`src/rtl/wallace_pkg.sv`:
```
// Shared types and constants for the Wallace multiplier final carry-propagate stage.
//   PROD_W       full product width
//   RES_W        width of the returned product half
//   CHUNK_W_DEF  default adder slice width per cycle
//   cpa_state_t  sequencer states
//   cpa_opnd_t   captured operand payload
//   cpa_nchunk() number of slices for a given slice width
package wallace_pkg;

    localparam int unsigned PROD_W      = 64;
    localparam int unsigned RES_W       = 32;
    localparam int unsigned CHUNK_W_DEF = 16;
    localparam int unsigned TAG_W_DEF   = 4;

    typedef enum logic [1:0] {
        IDLE = 2'd0,
        ADD  = 2'd1,
        DONE = 2'd2
    } cpa_state_t;

    typedef struct packed {
        logic [PROD_W-1:0] sum;
        logic [PROD_W-1:0] carry;
        logic              hi_sel;
    } cpa_opnd_t;

    // Slice count; chunk_w must divide PROD_W.
    function automatic int unsigned cpa_nchunk(input int unsigned chunk_w);
        return PROD_W / chunk_w;
    endfunction

endpackage

```
`src/rtl/cpa_chunk.sv`:
```
// One W-bit ripple slice of the carry-propagate adder.
//   i_a, i_b   slice operands
//   i_cin      carry in from the previous slice
//   o_sum_c    slice sum (combinational)
//   o_cout_c   carry out of the slice (combinational)
module cpa_chunk #(
    parameter int unsigned W = 16
) (
    input  logic [W-1:0] i_a,
    input  logic [W-1:0] i_b,
    input  logic         i_cin,
    output logic [W-1:0] o_sum_c,
    output logic         o_cout_c
);

    assign {o_cout_c, o_sum_c} = {1'b0, i_a} + {1'b0, i_b} + {{W{1'b0}}, i_cin};

endmodule

```
`src/rtl/wallace_cpa_seq.sv`:
```
// Iterative carry-propagate stage: resolves the redundant (sum, carry) pair
// from the last CSA layer into a 64-bit product, one CHUNK_W slice per cycle,
// and hands the selected 32-bit half plus RS tag to the CDB arbiter.
//   clk, rst            clock, synchronous active-high reset
//   flush               abort in-flight operation
//   in_valid/in_ready   operand handshake (sum_vec, carry_vec, hi_sel, in_tag)
//   out_valid/out_ready result handshake (result, product, out_tag)
//   out_cout            carry out of bit 63, only with WALLACE_CPA_COUT_EN
module wallace_cpa_seq
    import wallace_pkg::*;
#(
    parameter int unsigned CHUNK_W = CHUNK_W_DEF,
    parameter int unsigned TAG_W   = TAG_W_DEF
) (
    input  logic              clk,
    input  logic              rst,
    input  logic              flush,
    input  logic              in_valid,
    output logic              in_ready,
    input  logic [PROD_W-1:0] sum_vec,
    input  logic [PROD_W-1:0] carry_vec,
    input  logic              hi_sel,
    input  logic [TAG_W-1:0]  in_tag,
    output logic              out_valid,
    input  logic              out_ready,
    output logic [RES_W-1:0]  result,
    output logic [PROD_W-1:0] product,
    output logic [TAG_W-1:0]  out_tag
`ifdef WALLACE_CPA_COUT_EN
    ,
    output logic              out_cout
`endif
);

    localparam int unsigned      NCHUNK   = cpa_nchunk(CHUNK_W);
    localparam int unsigned      IDX_W    = (NCHUNK > 1) ? $clog2(NCHUNK) : 1;
    localparam logic [IDX_W-1:0] LAST_IDX = IDX_W'(NCHUNK - 1);

    cpa_state_t         r_state;
    cpa_state_t         w_state_next;
    cpa_opnd_t          r_op;
    logic [IDX_W-1:0]   r_idx;
    logic               r_carry;
    logic [PROD_W-1:0]  r_product;
    logic [PROD_W-1:0]  w_prod_next;
    logic [RES_W-1:0]   r_result;
    logic [TAG_W-1:0]   r_tag;
    logic               r_in_ready;
    logic               r_out_valid;
    logic               r_cout;
    logic [CHUNK_W-1:0] w_a;
    logic [CHUNK_W-1:0] w_b;
    logic [CHUNK_W-1:0] w_s;
    logic               w_c;
    logic               w_capture;
    logic               w_step;
    logic               w_last;

    assign w_capture = (r_state == IDLE) && in_valid && !flush;
    assign w_step    = (r_state == ADD) && !flush;
    assign w_last    = (r_idx == LAST_IDX);

    // Current slice selection; the single adder is reused for every slice.
    assign w_a = r_op.sum[r_idx*CHUNK_W +: CHUNK_W];
    assign w_b = r_op.carry[r_idx*CHUNK_W +: CHUNK_W];

    cpa_chunk #(
        .W (CHUNK_W)
    ) u_chunk (
        .i_a      (w_a),
        .i_b      (w_b),
        .i_cin    (r_carry),
        .o_sum_c  (w_s),
        .o_cout_c (w_c)
    );

    // Product with the current slice written in.
    always_comb begin
        w_prod_next = r_product;
        w_prod_next[r_idx*CHUNK_W +: CHUNK_W] = w_s;
    end

    // State register.
    always_ff @(posedge clk) begin
        if (rst) begin
            r_state <= IDLE;
        end else begin
            r_state <= w_state_next;
        end
    end

    // Next state; flush always returns to IDLE.
    always_comb begin
        w_state_next = r_state;
        unique case (r_state)
            IDLE: if (w_capture) w_state_next = ADD;
            ADD: begin
                if (flush)       w_state_next = IDLE;
                else if (w_last) w_state_next = DONE;
            end
            DONE: if (flush || out_ready) w_state_next = IDLE;
            default: w_state_next = IDLE;
        endcase
    end

    // Handshake flags registered from the next state so they are pure state decodes.
    always_ff @(posedge clk) begin
        if (rst) begin
            r_in_ready  <= 1'b1;
            r_out_valid <= 1'b0;
        end else begin
            r_in_ready  <= (w_state_next == IDLE);
            r_out_valid <= (w_state_next == DONE);
        end
    end

    // Operand capture and slice-by-slice accumulation.
    always_ff @(posedge clk) begin
        if (rst) begin
            r_op      <= '0;
            r_tag     <= '0;
            r_idx     <= '0;
            r_carry   <= 1'b0;
            r_product <= '0;
            r_result  <= '0;
            r_cout    <= 1'b0;
        end else if (w_capture) begin
            r_op      <= '{sum: sum_vec, carry: carry_vec, hi_sel: hi_sel};
            r_tag     <= in_tag;
            r_idx     <= '0;
            r_carry   <= 1'b0;
            r_product <= '0;
            r_result  <= '0;
            r_cout    <= 1'b0;
        end else if (w_step) begin
            r_product <= w_prod_next;
            r_carry   <= w_c;
            r_idx     <= r_idx + IDX_W'(1);
            if (w_last) begin
                r_result <= r_op.hi_sel ? w_prod_next[PROD_W-1:RES_W] : w_prod_next[RES_W-1:0];
                r_cout   <= w_c;
            end
        end
    end

    assign in_ready  = r_in_ready;
    assign out_valid = r_out_valid;
    assign result    = r_result;
    assign product   = r_product;
    assign out_tag   = r_tag;

`ifdef WALLACE_CPA_COUT_EN
    assign out_cout = r_cout;

    // A 32x32 unsigned product always fits in 64 bits.
    a_no_overflow: assert property (@(posedge clk) disable iff (rst)
        (r_state == DONE) |-> (r_cout == 1'b0));
`else
    logic w_unused_cout;
    assign w_unused_cout = r_cout;
`endif

endmodule

```
`config.mk`:
```
export PLATFORM = asap7
export DESIGN_NAME = wallace_cpa_seq
export DESIGN_NICKNAME = d
export VERILOG_FILES = /design/src/rtl/wallace_pkg.sv /design/src/rtl/cpa_chunk.sv /design/src/rtl/wallace_cpa_seq.sv
export SDC_FILE = /design/constraint.sdc
export NUM_CORES = 1
export LEC_CHECK = 0
export ABC_AREA = 1
export BUFFER_PORTS_ARGS = -buffer_cell BUFx3_ASAP7_75t_R
export CORE_AREA = 1 1 19.6 19.8
export CORNER = BC
export CTS_CLUSTER_SIZE = 30
export DETAILED_ROUTE_END_ITERATION = 7
export DIE_AREA = 0 0 20.6 20.8
export PLACE_DENSITY = 0.81
export SYNTH_ARGS = -nofsm -noshare
export SYNTH_HDL_FRONTEND = slang
export SYNTH_SLANG_ARGS = --single-unit
```
`constraint.sdc`:
```
# times in ps, capacitances in fF
create_clock -name clk -period 430 [get_ports clk]
set_input_delay 21.5 -clock clk [delete_from_list [all_inputs] [get_ports clk]]
set_output_delay 21.5 -clock clk [all_outputs]
set_load 0.5 [all_outputs]
```
* After elaboration in Yosys (flattened, before gate mapping) *
Index checks and enable logic that the tools add are counted.

word-level totals
  input bits = 138
  flip-flop bits (word level) = 236
  word-level logic and storage cells = 39

cells by class
  eq/ne operators = 4
  shifts and indexed selects = 4
  reduce and logical (&&, ||, !) cells = 9
  $add $sub $neg = 4
  mux-type cells = 7

operators by type and width
  operator                                                                   number
  64-bit by 7-bit variable part select with 16-bit output                    2
  64-bit bitwise mux                                                         1
  16-bit by 34-bit variable shift with 64-bit output (first input constant)  1
  16-bit by 34-bit variable part select with 64-bit output                   1
  6-bit negator with 34-bit output                                           1
  32-bit 2-to-1 mux                                                          1
  16-bit by 16-bit adder with 17-bit output                                  1
  17-bit by 1-bit adder with 17-bit output                                   1
  2-bit 2-to-1 mux                                                           4
  2-bit equality test (second input constant)                                3
  2-bit case mux with 3 select lines                                         1
  2-bit zero test                                                            2
  1-bit logical AND                                                          3
  2-bit by 1-bit adder with 2-bit output (second input constant)             1
  2-bit by 1-bit equality test with 1-bit output (second input constant)     1
  2-bit AND reduction                                                        1
  2-bit OR reduction                                                         1
  1-bit zero test                                                            1
  1-bit logical OR                                                           1

* Longest topological paths before layout *
Gate-level depths: netlist of run 1.

  depth in word-level cells = 6
  depth in mapped cells = 18
  depth with buffers taken out = 18

* Hierarchy *
From an unflattened synthesis of run 1, not the netlist that was laid out.

unflattened totals
  cells, all modules = 1619
  area total of the unflattened synthesis = 206.234 um2

modules (own cells, without submodules)
  module           area an instance (um2)  instances  cells an instance
  wallace_cpa_seq  186.741                 1          1444
  cpa_chunk        19.493                  1          175

* Least setup slack after synthesis of run 1 *
No wires, ideal clock.

  kind = reg-to-reg
  from = register r_idx[0]
  to = register r_result[8], in the netlist result[8]
  stages on the path, launching flop included = 18
  path slack = 46.5 ps
  arrival = 371.9 ps
  period minus slack after synthesis = 383.5 ps
  path buffers = 3
  setup time = 11.6 ps
  path through = DFFHQNx1 > BUFx12f > AND2x2 > BUFx2 > BUFx2 > AO221x1 > FAx1 > INVx1 > FAx1 > INVx1 > OAI21x1 > AOI21x1 > AO21x1 > XOR2x2 > INVx2 > AO21x1 > NAND2x1 > AOI21x1

on the way
  cells in the longest elaborated chain, start to end = 6

ends and longest elaborated chain
  item                                                                        line                                          source
  start: declaration                                                          wallace_cpa_seq.sv:42                         logic [IDX_W-1:0] r_idx;
  start signal: assignment                                                    wallace_cpa_seq.sv:138                        r_idx <= r_idx + IDX_W'(1);
  64-bit by 7-bit variable part select with 16-bit output (on tied branches)  wallace_cpa_seq.sv:64, wallace_cpa_seq.sv:65
  16-bit by 16-bit adder with 17-bit output                                   cpa_chunk.sv:16                               assign {o_cout_c, o_sum_c} = {1'b0, i_a} + {1'b0, i_b} + {{W{1'b0}}, i_cin};
  17-bit by 1-bit adder with 17-bit output                                    cpa_chunk.sv:16
  16-bit by 34-bit variable part select with 64-bit output                    wallace_cpa_seq.sv:80                         w_prod_next[r_idx*CHUNK_W +: CHUNK_W] = w_s;
  64-bit bitwise mux                                                          wallace_cpa_seq.sv:80
  32-bit 2-to-1 mux                                                           wallace_cpa_seq.sv:140                        r_result <= r_op.hi_sel ? w_prod_next[PROD_W-1:RES_W] : w_prod_next[RES_W-1:0];
  end signal: assignment                                                      wallace_cpa_seq.sv:140
  end: declaration                                                            wallace_cpa_seq.sv:46                         logic [RES_W-1:0] r_result;

Parallel ways exist; a longest one is shown, timed or not.
A chain may end at the register's enable or synchronous reset.

* Worst setup path after layout of run 1 *
  from = register r_idx[0]
  to = register r_result[29], in the netlist result[29]

The elaborated chain is that of the path after synthesis.

==> results.toml, run 1 <==
[clocking]
cts_num_sinks = 235
clkLatencyLatePin_ps = 75
cts_tree = "done"
clock_path_buffers = 3
postCtsSetupBuffers = 0
ctsRootBufferMaster = "BUFx4"
worst_setup_hold_path_clk_slew_ps = 13
holdBufCountCts = 386
ctsHtreeMaxLevel = 1
ctsResizeCount = 0
cts_made_buffers = 28

[routing]
ant_nets = 0
post-route-drc-count = 0
route.m3.wl_mm = 2.74
top_layer = "M5"
drt_pre_antenna_iters = 4
wire_length_the_detailed_router_placed_on_m2_mm = 1.79
via_per_inst = 7.14
dr_total_vias = 17042
avgRoutedWirePerCell_um = 2.23
drt-total-wl_mm = 5.32
detailroute.wirelength.m4_um = 578
drt_iter0_markers = 330

[placed_design]
gpl.final_weighted_congestion = 0.585
place_hpwl_mm = 3.18
postPlaceCellArea_um2 = 215
placement.setup.worst_slack_ps = 61.9
quantity_of_i_o_buffers_inserted_on_ports = 239

[sta]
timing_hold_violations_final = 0
timing.final.max_slew_violations = 0
finalSetupViolCount = 0
timing.final.crit_share = 0.934
relSlewSlack = 0.310
setup_repair_after_global_routing_missed_its_margin = "false"
timing.clock.skew_ps = 5.54
post-route-min-period_ps = 402
postLayoutSetupSlackWorst_ps = 28.3
fmax_mhz = 2490
setup-tns-final_ps = 0
slew_of_the_pin_with_the_lowest_slew_margin_ps = 221

[layout]
layout-area-overhead-vs-synth_pct = 30.2
antenna-diode-count = 0
final_layout_size_suffix_gt1_frac = 0.511
post-route-cell-area_um2 = 256
nFillCells = 1536
fin_nets = 2373
layout.core_utilization = 0.742

[logic_synthesis]
ys_seq_area_frac = 0.349
ys_seq_elements = 235
ys_async_sr_fraction = 0
synthFlopType = "DFFHQNx1"
synth.lib_cells_used.distinct = 40
syn_inst = 1569
synthesized_area_divided_by_synthesized_cell_count_um2 = 0.125
yosys_warnings = 1
synth.net_count = 1709
post_synthesis_cell_area_um2 = 197

[outcome]
outcome = "finished clean"

[pwr]
vdd_ir_drop_max_mv = 2.96
power_density_mw_per_mm2 = 8170
power_leakage_nw = 171

[setup_path]
critical_path.startpoint_type = "flip-flop"
critPathCaptureType = "flip-flop"
path_class = "flip-flop to flip-flop"
worst-endpoint-arrival_ps = 461
worst-endpoint-required_ps = 490
cp_max_fo = 57

[hold_path]
min_path_type = "input pin to flip-flop"

[die]
total_die_area_um2 = 428
die_width_um = 20.6
core_region_area_um2 = 345
die_y_um = 20.8
start_util = 0.570
floorplan.rows = 69
boundaryPins = 240

[grt]
globalRoute.totalOverflow = 0
via_count_of_the_first_global_routing_pass = 15657
wire_length_of_the_first_global_routing_pass_mm = 7.93
grt_util_all_layers = 0.141
grt_start_max_net_pins = 69

[run]
maxCapViolations = 0
-- worst paths after layout --
check	start	to	slack, ps	cells after the start
min	sum_vec[12]	r_op[77]	2	5
max	r_idx[0]	result[29]	28	15
max reg2reg	r_idx[0]	result[29]	28	15
min reg2reg	result[1]	result[1]	46	2
-- routing by layer --
layer | up-vias | GRT usage
M1 | 6488 | -
M2 | 9025 | 0.314
M3 | 1315 | 0.309
M4 | 214 | 0.0246
M5 | 0 | 0.0339
M6 | 0 | 0
M7 | - | 0
-- where the power goes --
part	internal [mW]	switching [mW]
Combinational	0.259	0.245
Sequential	0.877	0.0327
Clock	0.374	0.304
-- layout make-up --
type	instances	area [µm²]	share of cell area
clock buffer	46	6.55	0.0256
inverter	182	8.18	0.0320
sequential	235	68.5	0.268
timing repair buffer	739	58.2	0.228
multi-input combinational	1047	110	0.431
clock inverter	1	0.0729	0.000285
tap	138	4.02	0.0157
-- flip-flops by register name, indices dropped and copies added (netlist names) --
signal and cells:
in_ready 1, product 64, r_carry 1, out_tag 4, result 32, r_state 2
r_idx 2, r_op 129
-- cells in the mapped netlist (all sizes together), types with 3 or more instances --
cell / count / area share
OAI22: 4 / 0.0030
NAND2: 192 / 0.094
NOR2: 213 / 0.099
AO221: 4 / 0.0030
OA211: 112 / 0.066
BUF: 105 / 0.049
AO22: 3 / 0.0020
AOI21: 111 / 0.066
NAND3: 6 / 0.0049
AND3: 8 / 0.0036
INV: 182 / 0.041
AO21: 77 / 0.034
OR2: 4 / 0.0018
AND2: 19 / 0.0088
AOI221: 3 / 0.0031
AOI22: 7 / 0.0052
XNOR2: 12 / 0.0098
DFFHQN: 235 / 0.35
OA21: 141 / 0.073
OAI21: 99 / 0.059
XOR2: 24 / 0.020
-- metrics by stage --
| step | total power [mW] | hold slack, ps | std cells |
|---|---|---|---|
| after CTS | 2.05 | -34.2 | 2302 |
| after global placement | 1.32 | 32.3 | 1869 |
| after floorplan | 1.24 | 17.7 | 1569 |
| after detailed placement | 1.32 | 32.7 | 1869 |
| after global routing | 2.13 | -1.00 | 2388 |
| final | 2.09 | 2.33 | 2388 |
-- logic make-up (layout without fill, tap and decap cells) --
| kind of cell | after synthesis | after routing | share of synthesized area |
|---|---|---|---|
| adder cells (fa/ha/maj) | 2 | 2 | 0.00208 |
| AO/OA/AOI/OAI | 563 | 563 | 0.316 |
| AND/OR/NAND/NOR | 446 | 446 | 0.214 |
| flip-flops | 235 | 235 | 0.349 |
| buffers and inverters | 287 | 968 | 0.0900 |
| XOR/XNOR | 36 | 36 | 0.0294 |
-- cells in the final DEF (no fill, tap or decap), types with 2 or more instances in the layout --
cell type	count
XOR2x2	23
OR2x2	4
NAND2x2	28
NOR2x2	13
OAI22x1	4
BUFx4	3
BUFx8	26
XNOR2x2	12
BUFx6f	8
OR5x1	2
AND2x2	18
FAx1	2
INVx2	7
AOI22x1	7
AO32x1	2
INVx1	172
BUFx4f	3
OA21x2	141
BUFx12	2
AO21x1	77
AOI221x1	3
INVx3	3
BUFx2	484
NAND2x1	164
BUFx3	259
AOI21x1	111
OAI21x1	99
NOR2x1	200
NAND3x1	6
DFFHQNx1	234
AO221x1	4
AO22x1	3
AND3x1	7
OA211x2	112
-- worst max-delay path, stage by stage (launching register included) --
cell      delay (ps)
DFFHQNx2          63
BUFx6f            28
NOR2x1            34
OAI21x1           22
NAND2x2           11
XNOR2x2           29
NOR2x2            14
NAND2x1           15
NOR2x1            13
NAND2x2           13
INVx2              6
OAI21x1           12
NAND2x2           15
AOI21x1           14
OAI21x1           12
AOI21x1           11
Note: power is estimated with default switching activity, not from simulation.
==> inputs of run 2 (changes only) <==
- CAP_MARGIN: unset -> 20
- SETUP_SLACK_MARGIN: unset -> 40.0
==> run 2 against run 1 <==
Effect of this change: via count grew 0.15%; core utilization is 0.068 points higher; sequential share of layout area about the same; sequential power about the same; final area hardly changed; clock skew is 0.37 ps higher; die area unchanged; critical endpoint unchanged; largest power group unchanged; highest routed layer unchanged.
==> results.toml, run 2 (synthesis results as in run 1) <==
[outcome]
outcome = "finished clean"

[sta]
timing.final.crit_share = 0.911
hold_slack_ps = 2.38
timing_hold_violations_final = 0
finalSetupViolCount = 0
fmax_mhz = 2550
timing.final.max_slew_violations = 0
post-route-min-period_ps = 392
relSlewSlack = 0.338
setup_repair_after_global_routing_missed_its_margin = "false"
timing.clock.skew_ps = 5.92
setup-tns-final_ps = 0
slew_of_the_pin_with_the_lowest_slew_margin_ps = 212

[grt]
grt_util_all_layers = 0.141
grt_start_max_net_pins = 69
via_count_of_the_first_global_routing_pass = 15657
globalRoute.totalOverflow = 0
wire_length_of_the_first_global_routing_pass_mm = 7.93

[routing]
avgRoutedWirePerCell_um = 2.23
ant_nets = 0
post-route-drc-count = 0
dr_total_vias = 17068
via_per_inst = 7.14
drt-total-wl_mm = 5.33
drt_pre_antenna_iters = 5
drt_iter0_markers = 323

[setup_path]
worstPathCellList = "BUFx3 > INVx5 > BUFx6f > NOR2x1 > OAI21x1 > NAND2x2 > XNOR2x2 > NOR2x2 > NAND2x2 > NOR2x1 > NAND2x2 > INVx2 > OAI21x1 > NAND2x2 > AOI21x1 > OAI21x1 > AOI21x1"
worst_path_max_delay_cell = "DFFHQNx2"
path_class = "flip-flop to flip-flop"
worst-endpoint-arrival_ps = 452
path_common_cell = "NAND2x2"
critPathCaptureType = "flip-flop"
critical_path.max_stage_delay_ps = 51
critical_path.startpoint_type = "flip-flop"
worst-endpoint-required_ps = 490
cp_max_fo = 54

[layout]
layout.core_utilization = 0.742
fin_nets = 2375
nFillCells = 1535
final_layout_size_suffix_gt1_frac = 0.512
layout-area-overhead-vs-synth_pct = 30.3
register_with_the_most_flip_flops = "r_op"
antenna-diode-count = 0
layout_common_cells = "484 x BUFx2, 261 x BUFx3, 234 x DFFHQNx1"
final_cell_count_no_fill = 2390
mostFrequentLayoutCell = "BUFx2"
largest_register_ff_count = 129

[die]
total_die_area_um2 = 428
core_region_area_um2 = 345
start_util = 0.570
die_width_um = 20.6
boundaryPins = 240
floorplan.rows = 69
die_y_um = 20.8

[placed_design]
post_placement_cell_count = 1869
gpl.final_weighted_congestion = 0.585
place_hpwl_mm = 3.18
quantity_of_i_o_buffers_inserted_on_ports = 239

[clocking]
clkLatencyLatePin_ps = 75
clock_path_buffers = 3
cts_tree = "done"
ctsRootBufferMaster = "BUFx4"
worst_setup_hold_path_clk_slew_ps = 16
cts_num_sinks = 235
ctsHtreeMaxLevel = 1
cts_made_buffers = 28

[pwr]
combPwrFrac = 0.241
power_switching_mw = 0.582
intPower_mw = 1.51
power.share.switching = 0.278
sequentialPowerShare = 0.435
power_leakage_nw = 171
vdd_ir_drop_max_mv = 2.95
clockPowerShare = 0.324
power_density_mw_per_mm2 = 8170

[run]
maxCapViolations = 0

[hold_path]
min_path_type = "input pin to flip-flop"
run 2: changes by cell type in the layout (fill, tap and decap cells not counted):
cell	change
NOR2x1	-1
NOR2x2	+1
BUFx3	+2
run 2: path summary, 6_finish.rpt:
path | slack [ps] | depth (start not counted) | endpoint | startpoint
hold / removal | 2 | 5 | r_op[77] | sum_vec[12]
hold reg to reg | 46 | 2 | product[33] | product[33]
setup / recovery | 38 | 17 | result[29] | r_idx[0]
setup reg to reg | 38 | 17 | result[29] | r_idx[0]
run 2: worst max-delay path, delay by kind of cell, from the launching register on:
| family | cells | cell delay (ps) |
|---|---|---|
| AO/OA/AOI/OAI | 5 | 70 |
| flip-flops | 1 | 51 |
| buffers and inverters | 4 | 55 |
| AND/OR/NAND/NOR | 7 | 110 |
| XOR/XNOR | 1 | 29 |
run 2: stage by stage:
stage / total power [mW] / setup WS [ps] / area, µm²
after global routing: 2.13 / 40.1 / 256
after detailed placement: 1.32 / 61.9 / 215
final: 2.09 / 38.3 / 256
after CTS: 2.05 / 61.9 / 250
after floorplan: 1.24 / 46.5 / 197
after global placement: 1.32 / 68.6 / 215
run 2: timing repair:
item	in CTS	in global routing
endpoints found under the hold margin	139	72
setup buffers	0	2
gates resized for setup	0	1
endpoints found under the setup margin	0	41
hold buffers	386	86
run 2: final cells by class:
class	instances	area, µm²	area share
clock buffers	46	6.55	0.0256
clock inverters	1	0.0729	0.000285
inverters	182	8.18	0.0319
multi-input cells	1047	110	0.431
flip-flops and latches	235	68.5	0.268
well taps	138	4.02	0.0157
repair buffers	741	58.4	0.228
run 2: layer usage:
layer  share of wire  wire (µm)  GRT usage  vias to the layer above
M2              0.33       1770      0.314                     9029
M5             0.039        208     0.0339                        0
M4              0.11        594     0.0246                      221
M1                 -          -          -                     6492
M3              0.52       2760      0.309                     1326
M7                 0          0          0                        -
M6                 0          0          0                        0
run 2: power groups by stage:
| stage | clock, mW | sequential [mW] | combinational, mW |
|---|---|---|---|
| final | 0.679 | 0.909 | 0.504 |
| after global routing | 0.700 | 0.911 | 0.521 |
| after CTS | 0.670 | 0.908 | 0.472 |
| after detailed placement | 0 | 0.932 | 0.389 |
| after global placement | 0 | 0.932 | 0.387 |
| after floorplan | 0 | 0.929 | 0.315 |
==> inputs of run 3 (changes only) <==
- clock period: 430 -> 420 ps (I/O delays scaled with it)
==> run 3 against run 2 <==
Effect of this change: non-clock buffer count grew 31; first-iteration DRC count grew 3.4%; sequential power grew 2.4%; final area grew 0.67%; via count grew 1.0%; fmax grew 2.2%; routed wire length grew 2.1%; highest routed layer unchanged; sequential share of layout area shrank 0.17 points; die area is the same; global-route usage shrank 0.46 points; register-to-register slack lost 2 ps.
==> results.toml, run 3 (synthesis results as in run 1) <==
[placed_design]
place_hpwl_mm = 3.16
postPlaceCellArea_um2 = 214
quantity_of_i_o_buffers_inserted_on_ports = 239
gpl.final_weighted_congestion = 0.593
post_placement_cell_count = 1863

[sta]
slew_of_the_pin_with_the_lowest_slew_margin_ps = 188
timing.clock.skew_ps = 6.02
hold_slack_ps = 2.00
setup-tns-final_ps = 0
post-route-min-period_ps = 383
relSlewSlack = 0.411
timing.final.crit_share = 0.913
timing.final.max_slew_violations = 0
finalSetupViolCount = 0
fmax_mhz = 2610
setup_repair_after_global_routing_missed_its_margin = "false"
timing_hold_violations_final = 0

[routing]
ant_nets = 0
detailroute.wirelength.m4_um = 585
avgRoutedWirePerCell_um = 2.25
dr_total_vias = 17242
drt_iter0_markers = 334
wire_length_the_detailed_router_placed_on_m2_mm = 1.78
route.m3.wl_mm = 2.88
drt-total-wl_mm = 5.44
top_layer = "M5"
via_per_inst = 7.12
drt_pre_antenna_iters = 3
post-route-drc-count = 0

[pwr]
power_leakage_nw = 172
vdd_ir_drop_max_mv = 2.95
power_density_mw_per_mm2 = 8210

[grt]
grt_util_all_layers = 0.137
wire_length_of_the_first_global_routing_pass_mm = 7.74
grt_start_max_net_pins = 85
globalRoute.totalOverflow = 0
via_count_of_the_first_global_routing_pass = 15581

[die]
floorplan.rows = 69
boundaryPins = 240
total_die_area_um2 = 428
die_y_um = 20.8
start_util = 0.570
die_width_um = 20.6
core_region_area_um2 = 345

[run]
maxCapViolations = 0

[layout]
antenna-diode-count = 0
largest_register_ff_count = 129
final_layout_size_suffix_gt1_frac = 0.519
layout_common_cells = "522 x BUFx2, 258 x BUFx3, 233 x DFFHQNx1"
layout.core_utilization = 0.747
mostFrequentLayoutCell = "BUFx2"
final_cell_count_no_fill = 2422
sequential_cell_area_um2 = 68.6
nFillCells = 1573
area_of_combinational_cells_with_multiple_inputs_um2 = 110
register_with_the_most_flip_flops = "r_op"
post-route-cell-area_um2 = 258
fin_nets = 2405
layout-area-overhead-vs-synth_pct = 31.2

[clocking]
cts_made_buffers = 27
clkLatencyLatePin_ps = 76
ctsHtreeMaxLevel = 1
worst_setup_hold_path_clk_slew_ps = 14
cts_num_sinks = 235
ctsRootBufferMaster = "BUFx4"
cts_tree = "done"
clock_path_buffers = 3

[setup_path]
cp_max_fo = 56
worst_path_max_delay_cell = "DFFHQNx2"
worstPathCellList = "BUFx6f > NOR2x1 > OAI21x1 > NAND2x1 > XNOR2x2 > NOR2x1 > NAND2x1 > NOR2x1 > NAND2x2 > INVx2 > OAI21x1 > NAND2x2 > AOI21x1 > AOI21x1 > AOI21x1"
critical_path.startpoint_type = "flip-flop"
worst-endpoint-required_ps = 479
start_point_of_the_critical_path = "r_idx[0]"
critPathCaptureType = "flip-flop"
path_class = "flip-flop to flip-flop"
critical_path.max_stage_delay_ps = 56
worst_reg2reg_startpoint = "r_idx[0]"
worst-endpoint-arrival_ps = 442

[hold_path]
hp-start = "sum_vec[12]"
min_path_type = "input pin to flip-flop"

[outcome]
outcome = "finished clean"
-- run 3: changes by cell type in the layout (fill, tap and decap cells not counted), sizes merged --
cell / before / now
INV: 183 / 184
BUF: 787 / 818
-- run 3: worst paths after layout --
| kind | end | slack (ps) | depth (start not counted) |
|---|---|---|---|
| setup / recovery | result[13] | 37 | 15 |
| hold / removal | r_op[77] | 2 | 5 |
| setup reg to reg | result[13] | 37 | 15 |
| hold reg to reg | product[32] | 46 | 2 |
-- run 3: layer usage --
metal  vias up  GRT usage
M4         184     0.0253
M5           0     0.0302
M1        6553          -
M7           -          0
M2        9200      0.306
M6           0          0
M3        1305      0.298
-- run 3: area by class of cell --
| class | instances | area share |
|---|---|---|
| clock buffers | 46 | 0.0237 |
| clock inverters | 2 | 0.000678 |
| inverters | 182 | 0.0318 |
| multi-input cells | 1047 | 0.428 |
| flip-flops and latches | 235 | 0.266 |
| well taps | 138 | 0.0156 |
| repair buffers | 772 | 0.234 |
-- run 3: critical path: cells and delay by family (launching register included) --
| kind | cells | cell delay (ps) |
|---|---|---|
| DFF | 1 | 56 |
| xor gates and xnor gates | 1 | 29 |
| and+or+nand+nor | 7 | 122 |
| AOI/OAI and AO/OA | 5 | 67 |
| buffers and inverters | 2 | 31 |
-- run 3: repair_timing --
item	in CTS	in global routing
endpoints found under the setup margin	0	25
setup buffers	0	4
hold buffers	383	124
resized for setup	0	1
hold endpoints to repair	140	106
-- run 3: stage by stage --
stage	setup WS [ps]	power, mW
after floorplan	43.9	1.27
after global placement	54.7	1.35
after detailed placement	47.3	1.35
after CTS	44.5	2.07
after global routing	35.8	2.15
final	36.6	2.12
-- run 3: report_power, final --
| group | leakage (nW) | switching (mW) | internal (mW) | total (mW) |
|---|---|---|---|---|
| combinational | 129 | 0.253 | 0.270 | 0.523 |
| sequential | 38.4 | 0.0337 | 0.897 | 0.931 |
| clock | 5.06 | 0.314 | 0.350 | 0.663 |
| total | 172 | 0.600 | 1.52 | 2.12 |
